File: src/rtl/muldiv_unit.sv
`default_nettype none
// ============================================================================
//  Module      : muldiv_unit
//  Description : Iterative 32x32 multiply / 32/32 divide unit with HI/LO
//                result registers (MULT, MULTU, DIV, DIVU, MTHI, MTLO).
//                Fixed 33-cycle latency from start edge to commit edge.
//  Revision    : 1.0  initial release
// ============================================================================
module muldiv_unit (
  input  logic        clk,
  input  logic        reset,
  input  logic        start,
  input  logic [1:0]  op,
  input  logic [31:0] rs_in,
  input  logic [31:0] rt_in,
  input  logic        hi_we,
  input  logic        lo_we,
  output logic [31:0] hi,
  output logic [31:0] lo,
  output logic        busy,
  output logic        done,
  output logic        div_by_zero
);

  typedef enum logic [1:0] {
    S_IDLE = 2'd0,
    S_CALC = 2'd1,
    S_FIN  = 2'd2
  } state_t;

  state_t      r_state;
  logic [4:0]  r_cnt;
  logic [1:0]  r_op;
  logic [31:0] r_opnd;   // multiplicand (mult) or divisor (div) magnitude
  logic [63:0] r_acc;    // {partial product, multiplier} or {remainder, quotient}
  logic        r_neg_q;  // product / quotient must be negated
  logic        r_neg_r;  // remainder must be negated (dividend negative)
  logic        r_div0;

  logic        w_rs_neg;
  logic        w_rt_neg;
  logic [31:0] w_rs_mag;
  logic [31:0] w_rt_mag;
  logic [32:0] w_mul_sum;
  logic [63:0] w_mul_next;
  logic [32:0] w_div_part;
  logic [32:0] w_div_diff;
  logic [63:0] w_div_next;
  logic [63:0] w_prod;
  logic [31:0] w_quot;
  logic [31:0] w_rem;

  assign busy = (r_state != S_IDLE);

  // Operand sign / magnitude extraction (op[0]=1 selects unsigned forms)
  assign w_rs_neg = ~op[0] & rs_in[31];
  assign w_rt_neg = ~op[0] & rt_in[31];
  assign w_rs_mag = w_rs_neg ? (~rs_in + 32'd1) : rs_in;
  assign w_rt_mag = w_rt_neg ? (~rt_in + 32'd1) : rt_in;

  // Shift-add step: add multiplicand into upper half when multiplier LSB set,
  // then shift the whole 65-bit {carry, acc} right by one.
  assign w_mul_sum  = {1'b0, r_acc[63:32]} + (r_acc[0] ? {1'b0, r_opnd} : 33'd0);
  assign w_mul_next = {w_mul_sum, r_acc[31:1]};

  // Restoring divide step: shift left, trial-subtract divisor, keep if no borrow.
  assign w_div_part = r_acc[63:31];
  assign w_div_diff = w_div_part - {1'b0, r_opnd};
  assign w_div_next = w_div_diff[32] ? {r_acc[62:0], 1'b0}
                                     : {w_div_diff[31:0], r_acc[30:0], 1'b1};

  // Sign correction applied only at commit
  assign w_prod = r_neg_q ? (~r_acc + 64'd1) : r_acc;
  assign w_quot = r_neg_q ? (~r_acc[31:0] + 32'd1) : r_acc[31:0];
  assign w_rem  = r_neg_r ? (~r_acc[63:32] + 32'd1) : r_acc[63:32];

  // Control FSM, datapath iteration and HI/LO commit
  always_ff @(posedge clk or posedge reset) begin
    if (reset) begin
      r_state     <= S_IDLE;
      r_cnt       <= 5'd0;
      r_op        <= 2'd0;
      r_opnd      <= 32'd0;
      r_acc       <= 64'd0;
      r_neg_q     <= 1'b0;
      r_neg_r     <= 1'b0;
      r_div0      <= 1'b0;
      hi          <= 32'd0;
      lo          <= 32'd0;
      done        <= 1'b0;
      div_by_zero <= 1'b0;
    end else begin
      done        <= 1'b0;
      div_by_zero <= 1'b0;
      case (r_state)
        S_IDLE: begin
          if (start) begin
            r_op    <= op;
            r_cnt   <= 5'd0;
            r_neg_q <= w_rs_neg ^ w_rt_neg;
            r_neg_r <= w_rs_neg;
            r_div0  <= op[1] & (rt_in == 32'd0);
            r_opnd  <= op[1] ? w_rt_mag : w_rs_mag;
            r_acc   <= {32'd0, (op[1] ? w_rs_mag : w_rt_mag)};
            r_state <= S_CALC;
          end else begin
            if (hi_we) hi <= rs_in;
            if (lo_we) lo <= rs_in;
          end
        end
        S_CALC: begin
          r_acc <= r_op[1] ? w_div_next : w_mul_next;
          r_cnt <= r_cnt + 5'd1;
          if (r_cnt == 5'd31) r_state <= S_FIN;
        end
        S_FIN: begin
          if (r_op[1]) begin
            if (!r_div0) begin
              hi <= w_rem;
              lo <= w_quot;
            end
          end else begin
            hi <= w_prod[63:32];
            lo <= w_prod[31:0];
          end
          done        <= 1'b1;
          div_by_zero <= r_div0;
          r_state     <= S_IDLE;
        end
        default: r_state <= S_IDLE;
      endcase
    end
  end

endmodule
`default_nettype wire

File: config.mk
export PLATFORM = ihp-sg13g2
export DESIGN_NAME = muldiv_unit
export DESIGN_NICKNAME = d
export VERILOG_FILES = /design/src/rtl/muldiv_unit.sv
export SDC_FILE = /design/constraint.sdc
export NUM_CORES = 1
export LEC_CHECK = 0
export BUFFER_PORTS_ARGS = -buffer_cell sg13g2_buf_2
export CAP_MARGIN = 25
export CORE_MARGIN = 20
export CORE_UTILIZATION = 55
export CTS_CLUSTER_DIAMETER = 150
export DETAILED_ROUTE_END_ITERATION = 10
export GPL_ROUTABILITY_DRIVEN = 0
export GPL_TIMING_DRIVEN = 1
export PLACE_DENSITY = 0.74
export SETUP_SLACK_MARGIN = 0.3
export SYNTH_ARGS = -nofsm -noshare
export SYNTH_HDL_FRONTEND = slang
export SYNTH_SLANG_ARGS = --single-unit
File: constraint.sdc
create_clock -name clk -period 6.9 [get_ports clk]
set_input_delay 0.69 -clock clk [delete_from_list [all_inputs] [get_ports clk]]
set_output_delay 0.69 -clock clk [all_outputs]
set_load 0.005 [all_outputs]
======== Yosys cells after proc, flatten, opt, wreduce, memory -nomap -nowiden ========
Cells that the tools add are included.
Widths: inputs -> output; s select.
word-level totals
  flip-flop bits (word level) ............. 174
  input bits .............................. 71
  word-level logic and storage cells ...... 78
operators by class
  bitwise logic cells ..................... 10
  multiplexer cells ....................... 29
  equal/unequal tests ..................... 9
  add/sub/neg operators ................... 8
  reduce and logical (&&, ||, !) cells .... 10
operators with widths
  operator               count
  $mux 32                15
  $mux 64                4
  $add 32x1->32 const B  4
  $not 32->32            4
  $pmux 32 s2            2
  $pmux 64 s2            1
  $add 64x1->64 const B  1
  $not 64->64            1
  $add 32x32->33         1
  $sub 33x32->33         1
  $logic_not 32->1       1
  $ne 2x2->1 const B     5
  $pmux 5 s2             1
  $reduce_and 4->1       2
  $reduce_and 2->1       3
  $reduce_bool 2->1      3
  $add 5x1->5 const B    1
  $eq 5x5->1 const B     1
  $mux 5                 1
  $mux 2                 2
  $pmux 2 s2             1
  $and 1x1->1            3
  $ne 3x3->1 const B     1
  $eq 2x1->1 const B     1
  5 further kinds        6

======== Depth between registers and ports, before layout ========
Gate-level depths: netlist (run 1).
  depth after elaboration ................. 6
  depth in mapped cells ................... 18
  depth with buffers taken out ............ 13

======== Worst setup path before layout (run 1) ========
OpenSTA, ideal clock, no wires.
  path type ............................... input to register
  start ................................... input rs_in[1]
  end ..................................... register r_opnd[31]
  slack ................................... 4.089 ns
  buffers on the path ..................... 5
  required time ........................... 6.771 ns
  arrival time ............................ 2.683 ns
  stages on the path ...................... 17
  path through ............................ buf_1 nor4_1 and4_1 buf_1 nand3b_1 buf_1 nor4_2 nand4_1 buf_1 nor4_1 nand2b_1 buf_2 nor4_1 nor2b_1 o21ai_1 mux2_1 o21ai_1
on the way
  cells in the longest elaborated chain, start to end .. 4
ends and longest elaborated chain
  element               line  RTL
  from (decl)           14    input logic [31:0] rs_in,
  $not 32->32           58    assign w_rs_mag = w_rs_neg ? (~rs_in + 32'd1) : rs_in;
  $add 32x1->32         58
  $mux 32               58
  $mux 32               103   r_opnd <= op[1] ? w_rt_mag : w_rs_mag;
  to (signal assigned)  103
  to (decl)             34    logic [31:0] r_opnd;
No other way between the ends.
A chain may end at the register's enable or synchronous reset.

======== Final worst setup path (run 1) ========
  start ................................... register r_acc[31]
  end ..................................... register r_acc[39]
on the way
  cells in the longest elaborated chain, start to end .. 4
ends and longest elaborated chain
  element                 line  RTL
  from (decl)             35    logic [63:0] r_acc;
  from (signal assigned)  104   r_acc <= {32'd0, (op[1] ? w_rs_mag : w_rt_mag)};
  from (signal assigned)  112   r_acc <= r_op[1] ? w_div_next : w_mul_next;
  $sub 33x32->33          68    assign w_div_diff = w_div_part - {1'b0, r_opnd};
  $mux 64                 69    assign w_div_next = w_div_diff[32] ? {r_acc[62:0], 1'b0}
  $mux 64                 112
  $pmux 64 s2             95    case (r_state)
No other way between the ends.

==> flow_results.org, run 1 <==
** Run status
- Status :: complete, but fails checks
- Violations in the final reports :: max-fanout violations

** Routing
- After detailed routing, the average wire length per cell comes to about 30 um.
- The count of nets left with antenna violations once routing finished came out at 0.
- Number of vias per cell after detailed routing :: roughly 7
- Iteration count of the initial detailed-routing pass :: 5
- Summed over all layers, the routed wires come to around 75000 um.
- WL Metal3 :: 32600 um
- Via count :: about 17k
- Metal4 routed WL :: around 5800 um
- Post-route DRC :: 0
- Drt first-iter violations :: around 1.4k
- Wire length the detailed router placed on Metal2 :: around 37000 um

** Critical path
- In this run the critical register-to-register path is launched from r_acc[31].
- Data required time at the worst endpoint :: just over 7000 ps
- The endpoint identified for the worst register-to-register timing path is r_acc[39].
- The worst setup path is captured at a flop.
- Flop2flop setup slack :: roughly 3300 ps
- Signal arrival time at the worst endpoint :: roughly 3800 ps
- Cell-by-cell listing of the critical path :: nor2b_2 > a221oi_1 > o21ai_1 > a21o_1 > a221oi_1 > nor2_1 > o21ai_1 > a221oi_1 > nor4_1 > nor4_2 > xor2_1 > buf_1 > buf_1 > buf_1 > or4_1 > nand4_1
- Along the worst path, the maximum fanout reaches 8.
- In this design, the stage delay of the slowest critical-path cell is 310 ps.
- For this design, the slowest cell found on the critical path is sg13g2_dfrbpq_1.
- The worst setup path is launched from a flop.
- The worst register-to-register path has a depth of 16.
- Critical path class :: reg2reg

** Synthesis
- Distinct cell type count of the synthesized netlist :: 33
- Top area cells in the synthesized netlist :: sg13g2_dfrbpq_1 29%, sg13g2_o21ai_1 7.3%, sg13g2_xnor2_1 6.9%
- The synthesized design contains between 150 and 200 register bits.
- Count leader, synth :: sg13g2_buf_1
- Most frequent cells after synthesis :: 262 x sg13g2_buf_1, 253 x sg13g2_nand2_1, 236 x sg13g2_o21ai_1
- Largest area contributor in the synthesized netlist :: sg13g2_dfrbpq_1
- Sequential-to-total area share from yosys stat :: just under 30%
- In this run the biggest area consumer among cell types represents between 20% and 30% of the synthesized area.
- Synth warnings :: 1
- Each instance of the synthesized netlist takes up on average approximately 13 sq um.
- Most frequently used flop master after synthesis :: sg13g2_dfrbpq_1
- Post-Synthesis Cell Area :: 29200 sq um
- Counting every instance in the synthesized netlist gives 2319.
- Net count after synthesis :: ~2.4k

** Pwr
- Of the total power, the clock network draws between 10% and 20%.
- Worst VDD drop :: 3.45 mV
- The internal power of the cells totals ~4.1 mW.
- P_leak :: around 1500 nW
- Of the total power, combinational logic draws about half.
- Switching pwr :: ~2.8 mW
- Cell area power density :: about 220 nW/um^2
- Sequential share of power :: between 30% and 40%
- Switching power share of the total :: between 40% and 50%

** Hold path
- Worst hold path depth :: 2
- In this run the most critical hold path is launched from lo[24].
- Worst hold endpoint :: lo[24]
- In this run the worst hold path is classified as reg2reg.

** Die
- Floorplan die area :: between 70000 and 80000 sq um
- The initial utilization of the core area, before any placement, comes to 56.0%.
- Floorplan die height :: about 270 um
- During tapcell insertion the tool placed 0 well taps.
- The floorplan step defined a core boundary enclosing between 50000 and 60000 sq um.
- The die is 271 um wide.
- Standard-cell rows :: 60
- around 140 I/O pins were placed.

** Finish
- Synth-to-layout area growth :: 7.68%
- The count of cells in the finished layout, fillers not included, comes to 2464.
- The post-route netlist has under 10% of its cells at a drive strength greater than 1.
- Final-stage net count :: between 2k and 3k
- Number of inserted filler cells in the final layout :: around 2.9k
- Number of inserted diodes :: 0

** Timing
- Final hold vios :: 0
- The clock arrives with between 9 and 10 ps of skew.
- After routing, the total negative slack on setup checks comes to 0 ps.
- Headroom to the max-slew limit came out at approximately four fifths.
- At the pin with the least slew margin, the transition time is between 500 and 600 ps.
- The number of max-fanout violations in the final report came to 1.
- Final critical-path share of the clock period :: 51.6%
- Setup repair after global routing left no endpoint under its margin.
- F_max :: around 280 MHz
- Setup Viol. Count Final :: 0
- Max-slew violation count :: 0
- The worst path needs between 3000 and 4000 ps of the cycle, external delays included.

** Clock tree
- After clock tree synthesis, the flow added hold-fix buffers numbering 0.
- Number of levels the H-tree was split into :: 5
- Post-CTS timing repair inserted 0 buffers for setup.
- After clock tree synthesis, the clock-pin slew on the worst setup and hold paths is about 30 ps.
- TritonCTS clock tree :: built
- In this run, CTS created clock tree buffers numbering between 40 and 50.
- Num Clock Sinks :: between 150 and 200
- The longest clock path from root to sink contains 3 buffers.
- Insertion delay to the later sink of the worst-skew pair :: 380 ps
- Resize count post-CTS :: 0
- Buffer type at the clock tree root :: sg13g2_buf_8

** Global route
- Overall global routing resource usage :: approximately an eighth
- Number of antenna violations at the first check in global routing :: 0
- Global routing consumed, on the Metal3 layer, between 20% and 30% of the routing resources.
- Entering global routing, the biggest net connects 17 pins.
- GR Metal4 Demand/Resource :: less than 1%
- The first global-routing pass estimated 114000 um of wire.
- Number of global-route vias before repair :: approximately 16k
- In the global route stage, Metal2 resource usage came out at 33.5%.
- After global routing the overflow that remains totals 0.
- Grt peak-use layer :: Metal2

** Placement
- DPL Wire Length :: between 60000 and 70000 um
- The number of placed instances, taps included, is between 2k and 2.5k.
- The count of buffers added on input and output ports is roughly 140.

** Flow run
- The tool flagged a number of max-cap violations equal to 0.
-- worst max path at each step --
stage	start	endpoint	slack [ps]	depth (start not counted)
detailed placement	r_acc[31]	r_acc[39]	3440	16
finish	r_acc[31]	r_acc[39]	3340	16
floorplan	reset	div_by_zero	3060	1
global route	r_acc[31]	r_acc[39]	3080	16
CTS	r_acc[31]	r_acc[39]	3430	16
global placement	r_acc[31]	r_acc[39]	3600	16
-- logic make-up (layout without fill, tap and decap cells) --
logic type / Yosys count / in the layout / synth area share [%]
and+or+nand+nor: 911 / 911 / 27.1
DFF: 173 / 173 / 29.0
AOI/OAI and AO/OA: 568 / 568 / 19.1
muxes: 84 / 84 / 5.21
buffers and inverters: 382 / 527 / 9.59
xor gates and xnor gates: 201 / 201 / 9.98
-- metal layers --
| metal | vias to the layer above | part of all wire, % |
|---|---|---|
| Metal1 | 8278 | - |
| Metal3 | 906 | 43 |
| Metal4 | 15 | 7.7 |
| Metal5 | - | 0.16 |
| Metal2 | 8103 | 49 |
-- flip-flops by register name (all words and copies together), names as in the netlist --
signal,count
r_div0,1
r_acc,64
r_neg_q,1
lo,32
r_cnt,5
done,1
div_by_zero,1
r_neg_r,1
r_opnd,32
r_op,1
hi,32
r_state,2
-- worst max-delay path, delay by kind of cell, from the launching register on --
kind / cells / cell delay (ps)
buffers and inverters: 3 / 600
XOR/XNOR: 1 / 220
flip-flops: 1 / 310
AO/OA/AOI/OAI: 6 / 1450
AND/OR/NAND/NOR: 6 / 860
-- layout make-up --
class	instances	area, sq um	area share (%)
sequential	173	8480	26.9
timing repair buffer	384	3040	9.64
clock buffer	49	1500	4.78
multi-input combinational	1764	18000	57.1
clock inverter	13	70.8	0.225
inverter	81	441	1.40
-- stage by stage --
step / area (sq um) / util (%) / power, mW / worst slack, ps / hold slack, ps
after floorplan: 29200 / - / 4.96 / 3060 / 263
after global placement: 29900 / 57.3 / 5.72 / 3600 / 273
after detailed placement: 29900 / 57.3 / 5.81 / 3440 / 280
after CTS: 31500 / 60.3 / 6.89 / 3430 / 288
after global routing: 31500 / 60.3 / 7.38 / 3080 / 299
final: 31500 / 60.3 / 6.96 / 3340 / 289
-- power groups by stage --
stage | sequential (mW) | clock (mW) | combinational [mW]
floorplan | 2.15 | 0 | 2.82
global placement | 2.38 | 0 | 3.34
detailed placement | 2.39 | 0 | 3.42
CTS | 2.38 | 1.05 | 3.45
global route | 2.43 | 1.10 | 3.85
finish | 2.39 | 1.06 | 3.51
-- placed cells by master, fill, tap and decap left out, types with 66 or more instances in the layout --
| cell type | instances |
|---|---|
| sg13g2_buf_1 | 247 |
| sg13g2_buf_2 | 137 |
| sg13g2_a22oi_1 | 66 |
| sg13g2_nand2_1 | 253 |
| sg13g2_nor2_1 | 221 |
| sg13g2_mux2_1 | 84 |
| sg13g2_nand3_1 | 82 |
| sg13g2_xnor2_1 | 140 |
| sg13g2_a21oi_1 | 197 |
| sg13g2_dfrbpq_1 | 173 |
| sg13g2_o21ai_1 | 236 |
| sg13g2_inv_1 | 94 |
Power figures use the tool's default switching activity.
==> run 2: changes to the inputs <==
clock period = 3.75 ns   (was 6.9 ns; I/O delays follow)
==> flow_results.org, run 2 (synthesis results as in run 1) <==
** Critical path
- The worst register-to-register path begins at r_acc[32].
- Largest stage delay on the critical path :: 270 ps
- Counting cells, the worst reg-to-reg path comes to 17.
- The slowest stage of the critical path is the sg13g2_o21ai_1 cell.
- Critical path class :: reg2reg
- At the worst endpoint, the required time is ~4000 ps.
- In this run the worst path has a maximum fanout of 7.
- STA classifies the critical path endpoint as a flop.
- Cell class contributing the biggest share of worst-path delay :: compound AO/OA/AOI/OAI gates
- Worst reg2reg endpoint :: r_acc[48]
- Signal arrival time at the worst endpoint :: between 3000 and 4000 ps
- Walking the worst path, the cells encountered are buf_1 > nand2b_1 > a221oi_1 > o21ai_1 > a21o_1 > a221oi_1 > nor2_1 > o21ai_1 > a221oi_1 > nor4_1 > nor4_2 > xor2_1 > buf_2 > buf_1 > buf_1 > or4_1 > nand3_1.
- Worst path buffer plus inverter count :: 4
- Flop2flop setup slack :: 540 ps
- Element type at the critical path start :: flop
- Worst setup startpoint :: r_acc[32]

** Global route
- For this run, the total global-route usage over all layers was measured as a little over an eighth.
- Number of antenna violations at the first check in global routing :: 0
- Entering global routing, the biggest net connects 17 pins.
- Global-route wire length before repair :: around 110000 um
- Number of global-route vias before repair :: 16.2k
- After global routing the overflow that remains totals 0.

** Clock tree
- Hold-fix buffers, CTS :: 0
- Once the clock tree was built, the resizer swapped 0 gates to a different size.
- After clock tree synthesis, the clock-pin slew on the worst setup and hold paths is ~30 ps.
- TritonCTS clock tree :: built
- The tree is rooted in a sg13g2_buf_8.
- CTS saw 173 sinks.
- Insertion delay to the later sink of the worst-skew pair :: 380 ps
- Number of levels the H-tree was split into :: 5
- In this run, CTS created clock tree buffers numbering 49.
- Post-CTS repair timing setup buffer count :: 0
- Buffer depth of the longest clock path :: 3

** Timing
- Worst Max-Slew Pin Slew :: slightly above 500 ps
- Max-fanout violation count :: 1
- Rel. slew slack :: a little under 80%
- Max-slew violation count :: 0
- Setup violations remaining at the end of the flow were counted as 0.
- Setup repair after global routing missed its margin :: no
- Maximum clock skew at final layout :: around 9 ps
- Final critical-path share of the clock period :: about 85%
- Final hold vios :: 0
- For this run, the top clock speed supported by timing is about 310 MHz.
- Min cycle time layout :: ~3200 ps
- Adding up every negative setup slack in the final design gives 0 ps.

** Finish
- Largest Register :: r_acc
- Leading cell types in the layout, fill and taps excluded :: 253 x sg13g2_nand2_1, 251 x sg13g2_buf_1, 236 x sg13g2_o21ai_1, 221 x sg13g2_nor2_1, 197 x sg13g2_a21oi_1
- Number of inserted filler cells in the final layout :: roughly 2.9k
- Commonest non-fill, non-tap cell in the layout :: sg13g2_nand2_1
- Fraction of layout cells with a size suffix above 1 :: 8.26%
- Final-stage net count :: around 2.5k
- Number of inserted diodes :: 0
- Flip-flop count of the largest register, all copies and words added :: 64
- Number of standard cells in the final layout excluding fillers :: between 2k and 2.5k
- Synth-to-layout area growth :: 7.85%
- Final design area excluding fillers :: around 32000 sq um

** Run status
- The final reports fail on max-fanout violations.
- The flow ran to the end, but the final reports show violations.

** Pwr
- Part of the total power dissipated in the clock network :: between 10% and 20%
- Cell internal power was estimated by the tool at ~7.6 mW.
- In this run, flip-flops and latches consume 34.2% of the power.
- In this run the power density over the cells is just over 400 nW/um^2.
- Switching power share of the total :: 40.2%
- Combinational logic is responsible for 50.7% of the overall power.
- For this design the total switching power over the nets is 5.14 mW.
- Worst VDD drop :: approximately 11 mV
- P_leak :: ~1500 nW

** Routing
- Iteration count of the initial detailed-routing pass :: 4
- The first routing iteration left between 1k and 1.5k violations.
- The count of nets left with antenna violations once routing finished came out at 0.
- Mean routed wirelength per cell :: ~30 um
- Via count :: roughly 17k
- Dividing the detail-routed via count by the number of cells gives just under 7.
- Summed over all layers, the routed wires come to around 74000 um.
- Post-route DRC :: 0

** Die
- Once the floorplan was initialized, standard cells occupied a little under three fifths of the core.
- The design received a total of 0 well taps at floorplan.
- The die is approximately 270 um wide.
- Floorplan die area :: between 70000 and 80000 sq um
- The die is 271 um tall.
- Standard-cell rows :: 60
- Core Region :: 52300 sq um
- Boundary Pins :: roughly 140

** Hold path
- Hold Crit Start :: rt_in[30]
- Along the worst hold path, the cell count comes to 4.
- Path class of the lowest-slack min-delay path :: in2reg
- The path with the worst hold slack has its endpoint at r_div0.

** Placement
- Placed Instance Area :: 29900 sq um
- Once placement completed, the tool counted placed cells totaling approximately 2.4k.
- Input and output buffers added on the ports amount to approximately 140.
- Detailed placement finished with a half-perimeter wire length of approximately 60000 um.

** Flow run
- Max-cap violations in this run came to 0.
## run 2: how the worst max path moves through the flow
stage	cells after the start	to	slack, ps
after floorplan	17	r_opnd[31]	1250
after global placement	16	r_acc[60]	590
after detailed placement	16	r_acc[62]	470
after CTS	16	r_acc[62]	440
after global routing	17	r_acc[48]	290
final	17	r_acc[48]	540
## run 2: area by class of cell
| type | instances | area, sq um | share of cell area (%) |
|---|---|---|---|
| Clock buffer | 49 | 1500 | 4.77 |
| Clock inverter | 13 | 70.8 | 0.224 |
| Inverter | 81 | 443 | 1.40 |
| Multi-Input combinational cell | 1764 | 18000 | 57.0 |
| Sequential cell | 173 | 8480 | 26.9 |
| Timing Repair Buffer | 390 | 3080 | 9.77 |
## run 2: power by group through the flow
stage	combinational [mW]	clock [mW]	sequential [mW]
2_1_floorplan	5.18	0	3.94
3_3_place_gp	6.13	0	4.35
3_5_place_dp	6.29	0	4.37
4_1_cts	6.34	1.94	4.35
5_1_grt	7.10	2.02	4.44
6_report	6.47	1.94	4.36
## run 2: layer usage
metal / up-vias / global-route usage, % / wire length [um]
Metal2: 8012 / 32.5 / 35500
Metal3: 783 / 21.0 / 33500
Metal4: 16 / 0.301 / 5080
Metal5: - / 0 / 90
Metal1: 8277 / - / -
## run 2: tightest hold or removal path, cell delays in order
cell and delay [ps]:
sg13g2_buf_2 60, sg13g2_nor2b_1 50, sg13g2_nand3b_1 50, sg13g2_o21ai_1 50
## run 2: through the flow
stage	utilization [%]	total power, mW	setup WS, ps	hold slack [ps]
finish	60.4	12.8	545	244
global route	60.4	13.6	293	230
CTS	60.3	12.6	444	214
detailed placement	57.3	10.7	470	276
global placement	57.3	10.5	587	273
floorplan	-	9.12	1250	263
